[src/rtl/debounce_filter.sv]
`default_nettype none
// ============================================================================
// Module      : debounce_filter
// Description : Synchronises a raw, possibly bouncing level, qualifies every
//               transition over STABLE_CNT+1 consecutive samples and counts
//               the transitions that were rejected as glitches.
// Revision    : 1.0 - initial release
// ============================================================================
module debounce_filter #(
  parameter int SYNC_STAGES = 2,
  parameter int STABLE_CNT  = 16,
  parameter int GLITCH_W    = 8
) (
  input  logic                clk_i,
  input  logic                rst_ni,
  input  logic                pulse_i,
  input  logic                glitch_clr_i,
  output logic                pulse_o,
  output logic                busy_o,
  output logic [GLITCH_W-1:0] glitch_cnt_o
);

  localparam int c_cnt_w = $clog2(STABLE_CNT + 1);
  localparam logic [c_cnt_w-1:0] c_cnt_one = c_cnt_w'(1);
  localparam logic [c_cnt_w-1:0] c_cnt_max = c_cnt_w'(STABLE_CNT);
  localparam logic [GLITCH_W-1:0] c_glitch_one = GLITCH_W'(1);

  // Reject parameterisations the filter cannot honour.
  if (SYNC_STAGES < 2) begin : g_bad_sync_stages
    $error("debounce_filter: SYNC_STAGES must be at least 2");
  end
  if (STABLE_CNT < 1) begin : g_bad_stable_cnt
    $error("debounce_filter: STABLE_CNT must be at least 1");
  end

  typedef enum logic [1:0] {
    LOW    = 2'd0,
    QUAL_H = 2'd1,
    HIGH   = 2'd2,
    QUAL_L = 2'd3
  } state_t;

  logic [SYNC_STAGES-1:0] r_sync;
  state_t                 r_state;
  logic [c_cnt_w-1:0]     r_cnt;
  logic                   r_pulse;
  logic [GLITCH_W-1:0]    r_glitch_cnt;
  logic                   w_s;
  logic                   w_glitch;

  // The oldest synchroniser stage is the only value the FSM ever looks at.
  assign w_s = r_sync[SYNC_STAGES-1];

  // A qualification aborted in either direction is a rejected glitch.
  assign w_glitch = ((r_state == QUAL_H) && !w_s) ||
                    ((r_state == QUAL_L) &&  w_s);

  // Metastability-hardening shift chain for the asynchronous input.
  always_ff @(posedge clk_i or negedge rst_ni) begin
    if (!rst_ni) begin
      r_sync <= '0;
    end else begin
      r_sync <= {r_sync[SYNC_STAGES-2:0], pulse_i};
    end
  end

  // Qualification FSM with registered output level and saturating glitch count.
  always_ff @(posedge clk_i or negedge rst_ni) begin
    if (!rst_ni) begin
      r_state      <= LOW;
      r_cnt        <= '0;
      r_pulse      <= 1'b0;
      r_glitch_cnt <= '0;
    end else begin
      case (r_state)
        LOW: begin
          if (w_s) begin
            r_state <= QUAL_H;
            r_cnt   <= c_cnt_one;
          end
        end
        QUAL_H: begin
          if (w_s) begin
            if (r_cnt == c_cnt_max) begin
              r_state <= HIGH;
              r_pulse <= 1'b1;
            end else begin
              r_cnt <= r_cnt + c_cnt_one;
            end
          end else begin
            r_state <= LOW;
          end
        end
        HIGH: begin
          if (!w_s) begin
            r_state <= QUAL_L;
            r_cnt   <= c_cnt_one;
          end
        end
        QUAL_L: begin
          if (!w_s) begin
            if (r_cnt == c_cnt_max) begin
              r_state <= LOW;
              r_pulse <= 1'b0;
            end else begin
              r_cnt <= r_cnt + c_cnt_one;
            end
          end else begin
            r_state <= HIGH;
          end
        end
        default: begin
          r_state <= LOW;
          r_pulse <= 1'b0;
        end
      endcase

      // Clear has priority over a coincident glitch; the count never wraps.
      if (glitch_clr_i) begin
        r_glitch_cnt <= '0;
      end else if (w_glitch && (r_glitch_cnt != '1)) begin
        r_glitch_cnt <= r_glitch_cnt + c_glitch_one;
      end
    end
  end

  assign pulse_o      = r_pulse;
  assign busy_o       = (r_state == QUAL_H) || (r_state == QUAL_L);
  assign glitch_cnt_o = r_glitch_cnt;

endmodule
`default_nettype wire

[config.mk]
export PLATFORM = asap7
export DESIGN_NAME = debounce_filter
export DESIGN_NICKNAME = d
export VERILOG_FILES = /design/src/rtl/debounce_filter.sv
export SDC_FILE = /design/constraint.sdc
export NUM_CORES = 1
export LEC_CHECK = 0
export ABC_CLOCK_PERIOD_IN_PS = 770
export BUFFER_PORTS_ARGS = -buffer_cell BUFx3_ASAP7_75t_R
export CELL_PAD_IN_SITES_DETAIL_PLACEMENT = 1
export CELL_PAD_IN_SITES_GLOBAL_PLACEMENT = 2
export CORE_MARGIN = 0.5
export CORE_UTILIZATION = 25
export CORNER = WC
export DETAILED_ROUTE_END_ITERATION = 10
export PLACE_DENSITY_LB_ADDON = 0.1
export SLEW_MARGIN = 30
export SYNTH_ARGS = -nofsm -noshare
export SYNTH_HDL_FRONTEND = slang
export SYNTH_SLANG_ARGS = --single-unit
[constraint.sdc]
# times in ps, capacitances in fF
create_clock -name clk_i -period 770 [get_ports clk_i]
set_input_delay 154 -clock clk_i [delete_from_list [all_inputs] [get_ports clk_i]]
set_output_delay 154 -clock clk_i [all_outputs]
set_load 3 [all_outputs]
[asap7_excerpts/config.mk]
# Some lines of asap7/config.mk
# The design's config.mk overrides what is set with ?=.
export DONT_USE_CELLS          = *x1p*_ASAP7* *xp*_ASAP7*
export DONT_USE_CELLS          += SDF* ICG*
export IO_PLACER_H             ?= M4
export IO_PLACER_V             ?= M5
export PLACE_DENSITY ?= 0.60
export MIN_ROUTING_LAYER       ?= M2
export MIN_CLK_ROUTING_LAYER   ?= M4
export MAX_ROUTING_LAYER       ?= M7
[asap7_excerpts/tech.lef]
# Some lines of asap7/lef/asap7_tech_1x_201209.lef
LAYER M2
  TYPE ROUTING ;
  DIRECTION HORIZONTAL ;
  WIDTH 0.018 ;
  PITCH 0.045 0.036 ;
END M2
LAYER M3
  TYPE ROUTING ;
  DIRECTION VERTICAL ;
  PITCH 0.036 ;
  WIDTH 0.018 ;
END M3
LAYER M4
  TYPE ROUTING ;
  DIRECTION HORIZONTAL ;
  PITCH 0.048 ;
  WIDTH 0.024 ;
END M4
LAYER M5
  TYPE ROUTING ;
  DIRECTION VERTICAL ;
  PITCH 0.048 ;
  WIDTH 0.024 ;
END M5
LAYER M6
  TYPE ROUTING ;
  DIRECTION HORIZONTAL ;
  PITCH 0.064 ;
  WIDTH 0.032 ;
END M6
LAYER M7
  TYPE ROUTING ;
  DIRECTION VERTICAL ;
  PITCH 0.064 ;
  WIDTH 0.032 ;
  TYPE ROUTING ;
  DIRECTION VERTICAL ;
END M7
# Some lines of asap7/lef/asap7sc7p5t_28_R_1x_220121a.lef
SITE asap7sc7p5t
  CLASS CORE ;
  SIZE 0.054 BY 0.270 ;
END asap7sc7p5t
[asap7_excerpts/setRC.tcl]
# Some lines of asap7/setRC.tcl
# Resistance in kohm and capacitance in fF, per um of wire. Final timing uses extracted values instead.
set_layer_rc -layer M2 -resistance 4.62311E-02 -capacitance 1.84542E-01
set_layer_rc -layer M3 -resistance 3.63251E-02 -capacitance 1.53955E-01
set_layer_rc -layer M4 -resistance 2.03083E-02 -capacitance 1.89434E-01
set_layer_rc -layer M5 -resistance 1.93005E-02 -capacitance 1.71593E-01
set_layer_rc -layer M6 -resistance 1.18619E-02 -capacitance 1.76146E-01
set_layer_rc -layer M7 -resistance 1.25311E-02 -capacitance 1.47030E-01
set_wire_rc -signal -resistance 3.23151E-02 -capacitance 1.73323E-01
set_wire_rc -clock -resistance 5.13971E-02 -capacitance 1.44549E-01
[asap7_excerpts/cells.lib]
/* Parts of the Liberty data used for synthesis and timing (excerpt, values as in the source).
   Cells: for some kinds of gate, the type with the most instances after synthesis (run 1). It also
   covers part of the worst setup path after layout (run 1). Some of that path's arcs have their
   delay table, with only the index points near the path's slews and loads. The other tables are
   samples, cut to their first index points. All files have the units and conditions of the first.
   Other cells, attributes and tables are omitted. */
/* asap7/lib/NLDM/asap7sc7p5t_AO_RVT_SS_nldm_211120.lib.gz */
library (asap7sc7p5t_AO_RVT_SS_nldm_211120) {
  delay_model : table_lookup;
  capacitive_load_unit (1,ff);
  leakage_power_unit : "1pW";
  time_unit : "1ps";
  voltage_unit : "1V";
  nom_temperature : 100;
  nom_voltage : 0.63;
  operating_conditions (PVT_0P63V_100C) {
    process : 1;
    temperature : 100;
    voltage : 0.63;
  }
  cell (AO21x1_ASAP7_75t_R) {
    area : 0.08748;
    leakage_power () {
      value : 1595.57;
    }
    pin (Y) {
      direction : output;
      function : "(A1 * A2) + (B)";
    }
    pin (A1) {
      direction : input;
      capacitance : 0.514506;
    }
    pin (A2) {
      direction : input;
      capacitance : 0.528252;
    }
    pin (B) {
      direction : input;
      capacitance : 0.529141;
    }
  }
}
/* asap7/lib/NLDM/asap7sc7p5t_INVBUF_RVT_SS_nldm_220122.lib.gz */
library (asap7sc7p5t_INVBUF_RVT_SS_nldm_211120) {
  lu_table_template (delay_template_7x7_x1) {
    variable_1 : input_net_transition;
    variable_2 : total_output_net_capacitance;
  }
  cell (BUFx3_ASAP7_75t_R) {
    area : 0.08748;
    pin (Y) {
      direction : output;
      function : "A";
      timing () {
        related_pin : "A";
        timing_sense : positive_unate;
        timing_type : combinational;
        cell_rise (delay_template_7x7_x1) {
          index_1 ("20, 40, 80");
          index_2 ("1.44, 2.88, 5.76, 11.52");
          values ( \
            "27.1431, 30.8771, 37.5719, 50.2205", \
            "33.8486, 37.6256, 44.2903, 56.9299", \
            "43.5504, 47.4832, 54.324, 67.0602" \
          );
        }
      }
    }
    pin (A) {
      direction : input;
      capacitance : 0.587707;
    }
  }
  cell (INVx1_ASAP7_75t_R) {
    area : 0.04374;
    leakage_power () {
      value : 707.158;
    }
    pin (Y) {
      direction : output;
      function : "!A";
    }
    pin (A) {
      direction : input;
      capacitance : 0.578766;
    }
  }
  cell (INVx2_ASAP7_75t_R) {
    area : 0.05832;
    pin (Y) {
      direction : output;
      function : "!A";
      timing () {
        related_pin : "A";
        timing_sense : negative_unate;
        timing_type : combinational;
        cell_rise (delay_template_7x7_x1) {
          index_1 ("40, 80");
          index_2 ("2.88, 5.76");
          values ( \
            "26.0429, 36.1645", \
            "34.8508, 49.1032" \
          );
        }
      }
    }
    pin (A) {
      direction : input;
      capacitance : 1.10936;
    }
  }
}
/* asap7/lib/NLDM/asap7sc7p5t_SEQ_RVT_SS_nldm_220123.lib */
library (asap7sc7p5t_SEQ_RVT_SS_nldm_220123) {
  lu_table_template (delay_template_7x7) {
    variable_1 : input_net_transition;
    variable_2 : total_output_net_capacitance;
  }
  power_lut_template (passive_power_template_7x1) {
    variable_1 : input_transition_time;
  }
  cell (DFFASRHQNx1_ASAP7_75t_R) {
    area : 0.37908;
    leakage_power () {
      value : 4004.39;
    }
    pin (QN) {
      direction : output;
      function : "IQN";
      timing () {
        related_pin : "CLK";
        timing_sense : non_unate;
        timing_type : rising_edge;
        cell_fall (delay_template_7x7) {
          index_1 ("40, 80");
          index_2 ("2.88, 5.76");
          values ( \
            "116.347, 136.878", \
            "127.4, 147.952" \
          );
        }
      }
    }
    pin (CLK) {
      direction : input;
      capacitance : 0.433982;
      internal_power () {
        when : "(!D * !RESETN * !SETN * !QN)";
        rise_power (passive_power_template_7x1) {
          index_1 ("5, 10");
          values ( \
            "0.212268, 0.210696" \
          );
        }
      }
    }
    pin (D) {
      direction : input;
      capacitance : 0.527811;
    }
    pin (RESETN) {
      direction : input;
      capacitance : 0.704025;
    }
    pin (SETN) {
      direction : input;
      capacitance : 1.02641;
    }
    ff (IQN,IQNN) {
      clear : "!SETN";
      clocked_on : "CLK";
      next_state : "!D";
      preset : "!RESETN";
    }
  }
}
/* asap7/lib/NLDM/asap7sc7p5t_SIMPLE_RVT_SS_nldm_211120.lib.gz */
library (asap7sc7p5t_SIMPLE_RVT_SS_nldm_211120) {
  cell (AND2x2_ASAP7_75t_R) {
    area : 0.08748;
    leakage_power () {
      value : 2258.46;
    }
    pin (Y) {
      direction : output;
      function : "(A * B)";
    }
    pin (A) {
      direction : input;
      capacitance : 0.447496;
    }
    pin (B) {
      direction : input;
      capacitance : 0.490388;
    }
  }
}
=== Word level (Yosys, flattened, before mapping) ===
Cells that the tools add are included.

* Add/sub/neg operators: 2
* Equality and inequality tests: 13
* Multiplexer cells: 20
* Reduce and logical (&&, ||, !) cells: 12

{| class="wikitable"
|+ Operator list
! kind !! count
|-
| 5-bit 2-to-1 mux || 5
|-
| 5-bit one-hot mux with 4 select lines || 1
|-
| 8-bit 2-to-1 mux || 2
|-
| 2-bit 2-to-1 mux || 6
|-
| 2-bit inequality test (second input constant) || 5
|-
| 8-bit by 1-bit adder with 8-bit output (second input constant) || 1
|-
| 8-bit inequality test (second input constant) || 1
|-
| 2-bit one-hot mux with 4 select lines || 1
|-
| 4-bit AND reduction || 2
|-
| 5-bit by 1-bit adder with 5-bit output (second input constant) || 1
|-
| 5-bit equality test (second input constant) || 1
|-
| 5-bit AND reduction || 1
|-
| 2-bit equality test (second input constant) || 2
|-
| 1-bit 2-to-1 mux || 4
|-
| 2-bit nonzero test || 2
|-
| 1-bit logical AND || 3
|-
| 3-bit by 2-bit inequality test with 1-bit output (second input constant) || 1
|-
| 3-bit inequality test (second input constant) || 1
|-
| 2-bit by 1-bit equality test with 1-bit output (second input constant) || 1
|-
| 2-bit logical NOT || 1
|-
| 1-bit logical OR || 2
|-
| 2-bit by 1-bit inequality test with 1-bit output (second input constant) || 1
|-
| 1-bit one-hot mux with 2 select lines || 1
|-
| 1-bit logical NOT || 1
|}

* Bits in registers: 18
* Word-level logic and storage cells: 52

=== Depth between registers and ports, before layout ===
Gate-level depths: netlist (run 1).

* Depth after elaboration: 6
* Gate-level depth with buffers: 6
* Depth with buffers taken out: 4

=== Worst setup path before layout (run 1) ===
OpenSTA, ideal clock, no wires.

* Path kind: register -> register
* Start: register r_state[1]
* End: register r_glitch_cnt[3], in the netlist glitch_cnt_o[3]
* Setup time: 35.5 ps
* Arrival time: 334.1 ps
* Data required time: 734.5 ps
* Path slack: 400.5 ps
* Cell stages (with the launch flop): 6
* Path buffers: 1
* Clock period less this slack: 369.5 ps
* Cells stage by stage: DFFASRHQNx1 > XNOR2x1 > OA211x2 > BUFx6f > NAND3x1 > AND3x1

* Word-level cells in the longest chain between the ends: 5
* Elaborated cells between the ends (all ways): 7
* Classes of those cells: eq/ne (2); reduce/logical (5)

{| class="wikitable"
|+ Ends and longest elaborated chain
! what !! RTL line !! source
|-
| start, declared || 44 || <nowiki>state_t r_state;</nowiki>
|-
| start signal, assigned || 70 || <nowiki>r_state <= LOW;</nowiki>
|-
| start signal, assigned || 78 || <nowiki>r_state <= QUAL_H;</nowiki>
|-
| start signal, assigned || 85 || <nowiki>r_state <= HIGH;</nowiki>
|-
| 2-bit by 1-bit equality test with 1-bit output / 2-bit equality test (equally long branches) || 55, 56 ||
|-
| 1-bit logical AND, on equally long branches || 55, 56 ||
|-
| 1-bit logical OR (*) || 55 || <nowiki>assign w_glitch = ((r_state == QUAL_H) && !w_s) ||</nowiki>
|-
| 1-bit logical AND (*) || 121 || <nowiki>end else if (w_glitch && (r_glitch_cnt != '1)) begin</nowiki>
|-
| 2-bit nonzero test (no line) (*) || -- ||
|-
| end signal, assigned || 122 || <nowiki>r_glitch_cnt <= r_glitch_cnt + c_glitch_one;</nowiki>
|-
| end, declared || 47 || <nowiki>logic [GLITCH_W-1:0] r_glitch_cnt;</nowiki>
|}

Mark *: on every way between the ends. The rest lies on a longest branch, timed or not.
A chain may end at the register's enable or synchronous reset.

=== Final worst setup path (run 1) ===
* Start: register r_state[0]
* End: output port busy_o

* Word-level cells in the longest chain between the ends: 2
* Elaborated cells between the ends (all ways): 3
* Classes of those cells: eq/ne (2); reduce/logical (1)

{| class="wikitable"
|+ Ends and longest elaborated chain
! what !! RTL line !! source
|-
| 2-bit by 1-bit equality test with 1-bit output / 2-bit equality test (equally long branches) || 128 || <nowiki>assign busy_o = (r_state == QUAL_H) || (r_state == QUAL_L);</nowiki>
|-
| 1-bit logical OR (*) || 128 ||
|-
| end, declared || 19 || <nowiki>output logic busy_o,</nowiki>
|}

Marked as above.

=== The excerpt's cells in the synthesized netlist (run 1) ===
{| class="wikitable"
|+ Instances and area
! cell !! count !! area of all instances (µm²)
|-
| DFFASRHQNx1 || 18 || 6.823
|-
| INVx1 || 15 || 0.656
|-
| AND2x2 || 6 || 0.525
|-
| AO21x1 || 6 || 0.525
|-
| BUFx3 || 2 || 0.175
|-
| INVx2 || 2 || 0.117
|-
| other types (20) || 50 || 5.380
|-
| all cells || 99 || 14.201
|}

=== Slew, load and delay along the final worst setup path (run 1) ===
Loads are pin plus wire capacitance. Wire resistance can move a delay away from a plain table lookup.

* Path kind: register -> output
* Clock arrival at the launching flip-flop: 65.2 ps

{| class="wikitable"
|+ Arc by arc
! cell !! arc !! edges !! input wire delay (ps) !! slew at the input (ps) !! fanout !! load capacitance (fF) !! cell delay (ps)
|-
| DFFASRHQNx1 || CLK to QN || rise to fall || 0.0 || 47.6 || 5 || 4.32 || 128.4
|-
| INVx2 || A to Y || fall to rise || 0.4 || 76.8 || 9 || 5.65 || 47.1
|-
| BUFx3 || A to Y || rise to rise || 0.6 || 58.7 || 1 || 3.10 || 42.7
|}

* Arrival time: 284.7 ps
* Data required time: 616.0 ps
* Path slack: 331.3 ps

==> flow_summary_export.csv, run 1 <==
group,metric,value,unit
setup_path,startpoint_type,"flip-flop",
sta,relSlewSlack,70.28,%
cells_and_area,fin_area,17.41,µm²
placement,gp_routability_congestion,0.4983,
drt,vias_per_cell,5.335,
floorplan,io_pins,14,
drt,antenna_left,0,
power_and_ir_drop,swShare,35.88,%
cts,cts_buffers,3,
cts,cts-resized-gates,0,
sta,hold_ws,68.11,ps
logic_synthesis,synth_area,14.20,µm²
floorplan,die-area,72.86,µm²
placement,place_area,17.19,µm²
setup_path,cp_data_arrival_time,285,ps
global_route,grt_pass1_wl,450,µm
floorplan,initial_core_util,26.14,%
power_and_ir_drop,ir_drop,0.0004366,V
global_route,grt_usage,5.220,%
drt,drcViolationCount,0,
logic_synthesis,synthFlopType,"DFFASRHQNx1",
logic_synthesis,synth.most_common_cell,"DFFASRHQNx1",
sta,setup_tns,0,ps
cts,h-tree-depth,1,
sta,hold_viol_final,0,
cells_and_area,final_nets,134,
cells_and_area,diodes,0,
placement,place_hpwl,212.2,µm
floorplan,die_w,8.536,µm
cts,clk_pin_slew,49,ps
cells_and_area,area_growth,22.59,%
power_and_ir_drop,comb_power_share,20.2,%
sta,rsz0062_at_grt,"no",
logic_synthesis,ys_ff_latch,18,
power_and_ir_drop,net-switching-power,0.00001196,W
cts,cts_tree,"done",
logic_synthesis,synth_top_cells_by_count,"DFFASRHQNx1 (18), INVx1 (15), AND2x2 (6), AO21x1 (6), OR3x1 (6)",
sta,worst_pin_slew,95.11,ps
logic_synthesis,synth_top_cell_area_share,48.05,%
setup_path,required,616,ps
power_and_ir_drop,power_density,1915,nW/µm²
drt,drt-total-wl,274,µm
logic_synthesis,synth_cells,99,
sta,slew_viol_final,0,
floorplan,coreArea,54.33,µm²
cts,root_buffer,"BUFx2",
drt,firstDrtPassIters,2,
setup_path,cp-end-kind,"output pin",
logic_synthesis,yosysWarnings,1,
global_route,grt_max_degree,19,
drt,dr.first_iter.drc_count,16,
logic_synthesis,async_reset_ff_share,100.0,%
floorplan,dieHeight,8.536,µm
global_route,grt_pass1_vias,975,
logic_synthesis,ys_seq_area_share,48.05,%
setup_path,path_max_fanout,9,
drt,wire_per_inst,1.505,µm
sta,clock-skew-final,5.788,ps
cts,clk_latency,66,ps
flow_run,max_cap_viol_count,0,
logic_synthesis,synth_area_per_cell,0.1434,µm²
floorplan,row_count,27,
worst_hold_path,hold_class,"flip-flop to flip-flop",
cts,clockBufferDepth,2,
sta,max_freq,2280,MHz
logic_synthesis,ys_top_cells_by_area,"DFFASRHQNx1 (48%), INVx1 (4.6%), AND2x2 (3.7%)",
cells_and_area,drive_gt1_share,26.56,%
power_and_ir_drop,power.share.clock,29.4,%
power_and_ir_drop,p_leak,170.4,nW
logic_synthesis,yosysTopAreaCell,"DFFASRHQNx1",
cts,cts.sinks,18,
sta,fin_crit_sh,56.97,%
cts,cts_setup_buffers,0,
cts,cts_hold_buf,0,
sta,setup_viol,0,
global_route,grt_overflow,0,
power_and_ir_drop,intPower,0.00002120,W
placement,portBuffers,13,
outcome,outcome,"finished, final reports clean",
setup_path,critical_path_class,"flip-flop to output pin",
sta,min_period,438.7,ps
drt,num_vias,971,
power_and_ir_drop,sequentialPowerShare,50.4,%
logic_synthesis,synth_cell_types,26,
cells_and_area,final_core_utilization,32.05,%
## cells in the final DEF (no fill, tap or decap)
master       Yosys  final
AND2x2           6      6
AND2x4           1      1
AND3x1           5      5
AND4x1           1      1
AND5x1           2      2
AO21x1           6      6
AO32x1           2      2
AOI21x1          4      4
BUFx2            0      3
BUFx3            2     13
DFFASRHQNx1     18     18
INVx1           15     15
INVx2            2      2
NAND2x1          5      5
NAND3x1          1      1
NOR2x1           4      4
OA211x2          2      2
OA21x2           5      5
OAI22x1          1      1
OR3x1            6      6
OR4x1            2      2
OR4x2            1      1
OR5x1            2      2
TIEHIx1          1     18
XNOR2x1          2      2
XOR2x2           1      1
## layer usage
layer / global-route usage, % / vias to the layer above / wire length [µm]
M2: 10.51 / 560 / 110
M5: 1.672 / 0 / 7
M6: 0 / 0 / 0
M1: - / 372 / -
M7: 0 / - / 0
M4: 1.542 / 12 / 8
M3: 11.43 / 27 / 148
## worst max-delay path, cell delays in order (launching register included)
cell         delay [ps]
DFFASRHQNx1         128
INVx2                47
BUFx3                43
## kinds of logic after synthesis
group           count (synthesis)  synth area share [%]
other cells                     1                0.3080
xor+xnor                        3                 3.593
flops                          18                 48.05
buf+inv                        21                 8.727
compound gates                 20                 14.89
simple gates                   36                 24.44
## power by group through the flow
stage / registers, W / clock network (W) / logic [W]
floorplan: 0.0000169 / 0 / 0.00000546
global placement: 0.0000172 / 0 / 0.00000679
detailed placement: 0.0000172 / 0 / 0.00000676
CTS: 0.0000168 / 0.0000104 / 0.00000678
global route: 0.0000169 / 0.0000109 / 0.00000716
finish: 0.0000168 / 0.00000981 / 0.00000674
## final timing paths
check,startpoint,end,slack [ps],depth (start not counted)
max,r_state[0]$_DFFE_PN0P_,busy_o,331,2
min,r_sync[0]$_DFF_PN0_,r_sync[1]$_DFF_PN0_,68,1
max reg2reg,r_state[1]$_DFFE_PN0P_,glitch_cnt_o[3]$_DFFE_PN0P_,370,4
min reg2reg,r_sync[0]$_DFF_PN0_,r_sync[1]$_DFF_PN0_,68,1
max in group asynchronous,rst_ni,r_cnt[3]$_DFFE_PN0P_,657,1
min in group asynchronous,rst_ni,glitch_cnt_o[5]$_DFFE_PN0P_,81,1
## flip-flops by register name (all words and copies together) (netlist names)
register      cells
r_sync            2
pulse_o           1
r_cnt             5
glitch_cnt_o      8
r_state           2
## metrics by stage
stage / instances / power [W] / setup WS [ps]
after floorplan: 116 / 0.00002239 / 400.5
after global placement: 179 / 0.00002396 / 373.1
after detailed placement: 179 / 0.00002400 / 372.8
after CTS: 182 / 0.00003391 / 326.6
after global routing: 182 / 0.00003492 / 317.1
final: 182 / 0.00003333 / 331.3
## final cells by class
class	count	area [µm²]
Clock buffer	3	0.2187
Fill cell	322	36.92
Inverter	17	0.7727
Multi-Input combinational cell	59	6.094
Sequential cell	18	6.823
Tap cell	54	1.575
Tie cell	18	0.7873
Timing Repair Buffer	13	1.137
(Power assumes the default switching activity.)
==> inputs of run 2 (changes only) <==
--- a/config.mk
+++ b/config.mk
@@ -5,7 +5,7 @@
 export SDC_FILE = /design/constraint.sdc
 export NUM_CORES = 1
 export LEC_CHECK = 0
-export ABC_CLOCK_PERIOD_IN_PS = 770
+export ABC_CLOCK_PERIOD_IN_PS = 420
 export BUFFER_PORTS_ARGS = -buffer_cell BUFx3_ASAP7_75t_R
 export CELL_PAD_IN_SITES_DETAIL_PLACEMENT = 1
 export CELL_PAD_IN_SITES_GLOBAL_PLACEMENT = 2
==> constraint.sdc (replaced) <==
# times in ps, capacitances in fF
create_clock -name clk_i -period 420 [get_ports clk_i]
set_input_delay 84 -clock clk_i [delete_from_list [all_inputs] [get_ports clk_i]]
set_output_delay 84 -clock clk_i [all_outputs]
set_load 3 [all_outputs]
==> run 2 against run 1 <==
- cell count rose by 3.3%
- first-iteration DRC count down 6.3%
- worst hold slack worse by 60 ps
- worst setup slack worse by 300 ps
- clock power is 85% higher
- die area stayed put
- largest cell class unchanged
==> flow_summary_export.csv, run 2 (synthesis gave the netlist of run 1 again) <==
group,metric,value,unit
outcome,outcome,"finished, final reports clean",
setup_path,critical-path-max-stage-delay,130,ps
cts,root_buffer,"BUFx2",
sta,max_freq,2555,MHz
setup_path,cp_data_arrival_time,434,ps
drt,vias_per_cell,5.362,
global_route,grt_overflow,0,
setup_path,worst_path_max_delay_cell,"DFFASRHQNx1",
cells_and_area,diodes,0,
sta,hold_ws,7.840,ps
floorplan,initial_core_util,26.14,%
worst_hold_path,hold_class,"input port to flip-flop",
floorplan,dieHeight,8.536,µm
sta,setup_viol,0,
cts,clk_latency,67,ps
setup_path,startpoint_type,"flip-flop",
cells_and_area,layout_common_cells,"DFFASRHQNx1 (18), TIEHIx1 (18), INVx1 (15)",
drt,drcViolationCount,0,
sta,worst_pin_slew,88.35,ps
cts,h-tree-depth,1,
sta,rsz0062_at_grt,"no",
sta,clock-skew-final,5.609,ps
floorplan,die-area,72.86,µm²
setup_path,path_cells,"XNOR2x1 -> OA211x2 -> NAND3x1 -> AND3x1",
cells_and_area,instances_no_fill,188,
placement,placed_cells,185,
power_and_ir_drop,ir_drop,0.0007936,V
drt,firstDrtPassIters,3,
drt,antenna_left,0,
cts,cts_setup_buffers,0,
cts,cts-resized-gates,0,
global_route,grt_usage,5.368,%
sta,relSlewSlack,72.39,%
sta,setup_tns,0,ps
placement,post-place-ws,32.02,ps
setup_path,cp-end-kind,"flip-flop",
cts,cts_hold_buf,0,
power_and_ir_drop,power,0.00006226,W
drt,num_vias,1008,
global_route,grt_max_degree,19,
floorplan,coreArea,54.33,µm²
global_route,grt_pass1_wl,462,µm
cts,cts_buffers,3,
sta,fin_crit_sh,93.18,%
global_route,grt_pass1_vias,1052,
setup_path,crit_family,"flip-flops",
cells_and_area,largest_reg_flops,8,
power_and_ir_drop,p_leak,178.1,nW
cts,cts_tree,"done",
sta,min_period,391.3,ps
floorplan,row_count,27,
placement,gp_routability_congestion,0.5134,
setup_path,path_max_fanout,9,
sta,slew_viol_final,0,
cells_and_area,area_growth,25.67,%
cts,cts.sinks,18,
drt,wire_per_inst,1.463,µm
sta,hold_viol_final,0,
drt,dr.first_iter.drc_count,15,
floorplan,io_pins,14,
floorplan,die_w,8.536,µm
cts,clk_pin_slew,48,ps
power_and_ir_drop,power_density,3489,nW/µm²
cells_and_area,final_nets,140,
flow_run,max_cap_viol_count,0,
sta,fin_ws,28.66,ps
setup_path,cp.buffers_inverters,0,
setup_path,critical_path_class,"flip-flop to flip-flop",
drt,drt-total-wl,275,µm
placement,portBuffers,13,
setup_path,required,463,ps
cts,clockBufferDepth,2,
cells_and_area,drive_gt1_share,29.85,%
placement,place_hpwl,212.7,µm
run 2: cell count changes in the layout (fill, tap and decap cells not counted):
cell   change
BUFx2      +6
run 2: power by group:
group / internal (W) / switching, W / total (W)
sequential: 0.0000275 / 0.00000222 / 0.0000297
clock: 0.00000580 / 0.0000123 / 0.0000181
combinational: 0.00000660 / 0.00000774 / 0.0000145
total: 0.0000399 / 0.0000222 / 0.0000623
run 2: metal layers:
metal	GRT usage (%)	wire length (µm)	vias to the layer above
M2	10.95	112	577
M4	1.779	11	13
M1	-	-	382
M3	11.02	141	36
M6	0	0	0
M7	0	0	-
M5	2.353	10	0
run 2: final timing paths:
check | startpoint | endpoint | slack (ps) | cells past startpoint
worst min register to register | r_sync[0]$_DFF_PN0_ | r_sync[1]$_DFF_PN0_ | 67 | 1
worst min-delay path | pulse_i | r_sync[0]$_DFF_PN0_ | 8 | 1
min in group asynchronous | rst_ni | glitch_cnt_o[5]$_DFFE_PN0P_ | 11 | 1
worst max-delay path | r_state[1]$_DFFE_PN0P_ | glitch_cnt_o[3]$_DFFE_PN0P_ | 29 | 4
max in group asynchronous | rst_ni | glitch_cnt_o[1]$_DFFE_PN0P_ | 379 | 1
worst max register to register | r_state[1]$_DFFE_PN0P_ | glitch_cnt_o[3]$_DFFE_PN0P_ | 29 | 4
run 2: area by class of cell:
class                      instances  area [µm²]
fill                             321       36.48
sequential                        18       6.823
multi-input combinational         59       6.094
timing repair buffer              19       1.575
tap                               54       1.575
tie                               18      0.7873
inverter                          17      0.7727
clock buffer                       3      0.2187
run 2: metrics by stage:
stage	instance area (µm²)	utilization [%]
floorplan	14.94	-
detailed placement	17.63	32.45
finish	17.85	32.85
global placement	17.63	32.45
global route	17.85	32.85
CTS	17.85	32.85
==> inputs of run 3 (changes only) <==
--- a/config.mk
+++ b/config.mk
@@ -5,7 +5,7 @@
 export SDC_FILE = /design/constraint.sdc
 export NUM_CORES = 1
 export LEC_CHECK = 0
-export ABC_CLOCK_PERIOD_IN_PS = 420
+export ABC_CLOCK_PERIOD_IN_PS = 435
 export BUFFER_PORTS_ARGS = -buffer_cell BUFx3_ASAP7_75t_R
 export CELL_PAD_IN_SITES_DETAIL_PLACEMENT = 1
 export CELL_PAD_IN_SITES_GLOBAL_PLACEMENT = 2
@@ -14,6 +14,7 @@
 export CORNER = WC
 export DETAILED_ROUTE_END_ITERATION = 10
 export PLACE_DENSITY_LB_ADDON = 0.1
+export SKIP_CTS_REPAIR_TIMING = 1
 export SLEW_MARGIN = 30
 export SYNTH_ARGS = -nofsm -noshare
 export SYNTH_HDL_FRONTEND = slang
==> constraint.sdc (replaced) <==
# times in ps, capacitances in fF
create_clock -name clk_i -period 435 [get_ports clk_i]
set_input_delay 87 -clock clk_i [delete_from_list [all_inputs] [get_ports clk_i]]
set_output_delay 87 -clock clk_i [all_outputs]
set_load 3 [all_outputs]
==> run 3 against run 2 <==
- routed wire length is 0.73% lower
- first-iteration DRC count decreased by 27%
- utilization rose by 0.054 points
- flip-flop and latch count did not move
- final area rose by 0.16%
- largest cell class unchanged
- global-route usage hardly changed
- worst hold slack improved by 0.16 ps
- non-clock buffer count fell by 2
- sequential power decreased by 6%
- combinational power hardly changed
- worst setup slack better by 17 ps
- register-to-register slack improved by 17 ps
==> flow_summary_export.csv, run 3 (synthesis gave the netlist of run 1 again) <==
group,metric,value,unit
cts,cts_buffers,3,
cells_and_area,diodes,0,
placement,post-place-ws,47.34,ps
global_route,grt_max_degree,19,
placement,place_hpwl,211.2,µm
setup_path,rr_startpoint,"r_state[1]$_DFFE_PN0P_",
setup_path,r2r-end,"glitch_cnt_o[3]$_DFFE_PN0P_",
placement,portBuffers,13,
global_route,use_m2,11.36,%
setup_path,reg2regPathDepth,4,
floorplan,initial_core_util,26.14,%
setup_path,critical-path-max-stage-delay,131,ps
global_route,grt_pass1_vias,1017,
setup_path,worst_path_max_delay_cell,"DFFASRHQNx1",
placement,gp_routability_congestion,0.4954,
cts,cts_tree,"done",
global_route,m4_usage,1.542,%
global_route,grt.m3_usage,11.16,%
sta,relSlewSlack,71.84,%
cells_and_area,drive_gt1_share,29.32,%
setup_path,rrSetupSlack,46,ps
floorplan,coreArea,54.33,µm²
setup_path,path_cells,"XNOR2x1 -> OA211x2 -> NAND3x1 -> AND3x1",
drt,drt-total-wl,273,µm
drt,firstDrtPassIters,3,
drt,wl_m2,108,µm
sta,hold_viol_final,0,
floorplan,dieHeight,8.536,µm
setup_path,cp-end-kind,"flip-flop",
drt,wire_per_inst,1.460,µm
global_route,grt_pass1_wl,467,µm
worst_hold_path,min-delay-start,"pulse_i",
setup_path,cp.buffers_inverters,0,
setup_path,critical_path_class,"flip-flop to flip-flop",
sta,setup_viol,0,
sta,fin_crit_sh,89.47,%
outcome,outcome,"finished, final reports clean",
sta,max_freq,2569,MHz
global_route,grt_usage,5.402,%
floorplan,row_count,27,
power_and_ir_drop,p_leak,178.3,nW
cts,h-tree-depth,1,
sta,setup_tns,0,ps
floorplan,io_pins,14,
sta,fin_ws,45.80,ps
power_and_ir_drop,ir_drop,0.001135,V
setup_path,required,480,ps
sta,slew_viol_final,0,
drt,drcViolationCount,0,
cts,root_buffer,"BUFx2",
cts,clockBufferDepth,2,
sta,hold_ws,8.005,ps
worst_hold_path,hold_class,"input port to flip-flop",
setup_path,cp_data_arrival_time,434,ps
power_and_ir_drop,power_density,3750,nW/µm²
cells_and_area,fillers,330,
floorplan,die_w,8.536,µm
setup_path,path_max_fanout,9,
worst_hold_path,whs_path_depth,1,
global_route,busiest_layer,"M2",
worst_hold_path,whs_endpoint,"r_sync[0]$_DFF_PN0_",
sta,rsz0062_at_grt,"no",
drt,antenna_left,0,
global_route,grt_overflow,0,
cells_and_area,final_nets,138,
drt,vias_per_cell,5.187,
cts,cts.sinks,18,
cells_and_area,layout_common_cells,"DFFASRHQNx1 (18), TIEHIx1 (18), INVx1 (15)",
drt,routed-wl-m3,145,µm
cts,clk_latency,69,ps
flow_run,max_cap_viol_count,0,
setup_path,crit_family,"flip-flops",
sta,min_period,389.2,ps
sta,worst_pin_slew,90.10,ps
drt,routed-wl-m4,9,µm
drt,num_vias,970,
cells_and_area,largest_reg_flops,8,
cts,clk_pin_slew,51,ps
sta,clock-skew-final,6.348,ps
floorplan,die-area,72.86,µm²
setup_path,startpoint_type,"flip-flop",
drt,dr.first_iter.drc_count,11,
cells_and_area,area_growth,25.87,%
[run 3: cell types whose count changed in the layout (fill, tap and decap cells not counted)]
cell	before	now
BUFx8	0	1
BUFx2	9	7
[run 3: final cells by class]
| cell class | count | area (µm²) | share of cell area [%] |
|---|---|---|---|
| Tap cell | 54 | 1.575 | 8.809 |
| Inverter | 17 | 0.7727 | 4.323 |
| Multi-Input combinational cell | 59 | 6.094 | 34.09 |
| Tie cell | 18 | 0.7873 | 4.405 |
| Timing Repair Buffer | 17 | 1.429 | 7.993 |
| Clock buffer | 4 | 0.3937 | 2.202 |
| Sequential cell | 18 | 6.823 | 38.17 |
[run 3: where the power goes]
group / switching (W) / leakage [nW] / internal (W)
combinational: 0.00000808 / 136 / 0.00000636
sequential: 0.00000150 / 36.3 / 0.0000265
clock: 0.0000128 / 6.13 / 0.0000116
[run 3: worst max-delay path by stage]
stage | from | endpoint | slack (ps) | depth (start not counted)
after floorplan | r_state[1]$_DFFE_PN0P_ | glitch_cnt_o[3]$_DFFE_PN0P_ | 65 | 5
after global placement | r_state[1]$_DFFE_PN0P_ | glitch_cnt_o[3]$_DFFE_PN0P_ | 53 | 4
after detailed placement | r_state[1]$_DFFE_PN0P_ | glitch_cnt_o[3]$_DFFE_PN0P_ | 47 | 4
after CTS | r_state[1]$_DFFE_PN0P_ | glitch_cnt_o[3]$_DFFE_PN0P_ | 44 | 4
after global routing | r_state[1]$_DFFE_PN0P_ | glitch_cnt_o[3]$_DFFE_PN0P_ | 29 | 4
final | r_state[1]$_DFFE_PN0P_ | glitch_cnt_o[3]$_DFFE_PN0P_ | 46 | 4
[run 3: layer usage]
| metal | up-vias | share of wire (%) |
|---|---|---|
| M1 | 380 | - |
| M2 | 550 | 40 |
| M3 | 27 | 53 |
| M4 | 13 | 3.3 |
| M5 | 0 | 3.3 |
| M6 | 0 | 0 |
| M7 | - | 0 |
[run 3: per-stage QoR]
| step | area, µm² | utilization [%] | power [W] | cells |
|---|---|---|---|---|
| after floorplan | 14.94 | - | 0.00003953 | 116 |
| after global placement | 17.48 | 32.18 | 0.00004360 | 183 |
| after detailed placement | 17.48 | 32.18 | 0.00004357 | 183 |
| after CTS | 17.88 | 32.90 | 0.00006748 | 187 |
| after global routing | 17.88 | 32.90 | 0.00007006 | 187 |
| final | 17.88 | 32.90 | 0.00006703 | 187 |
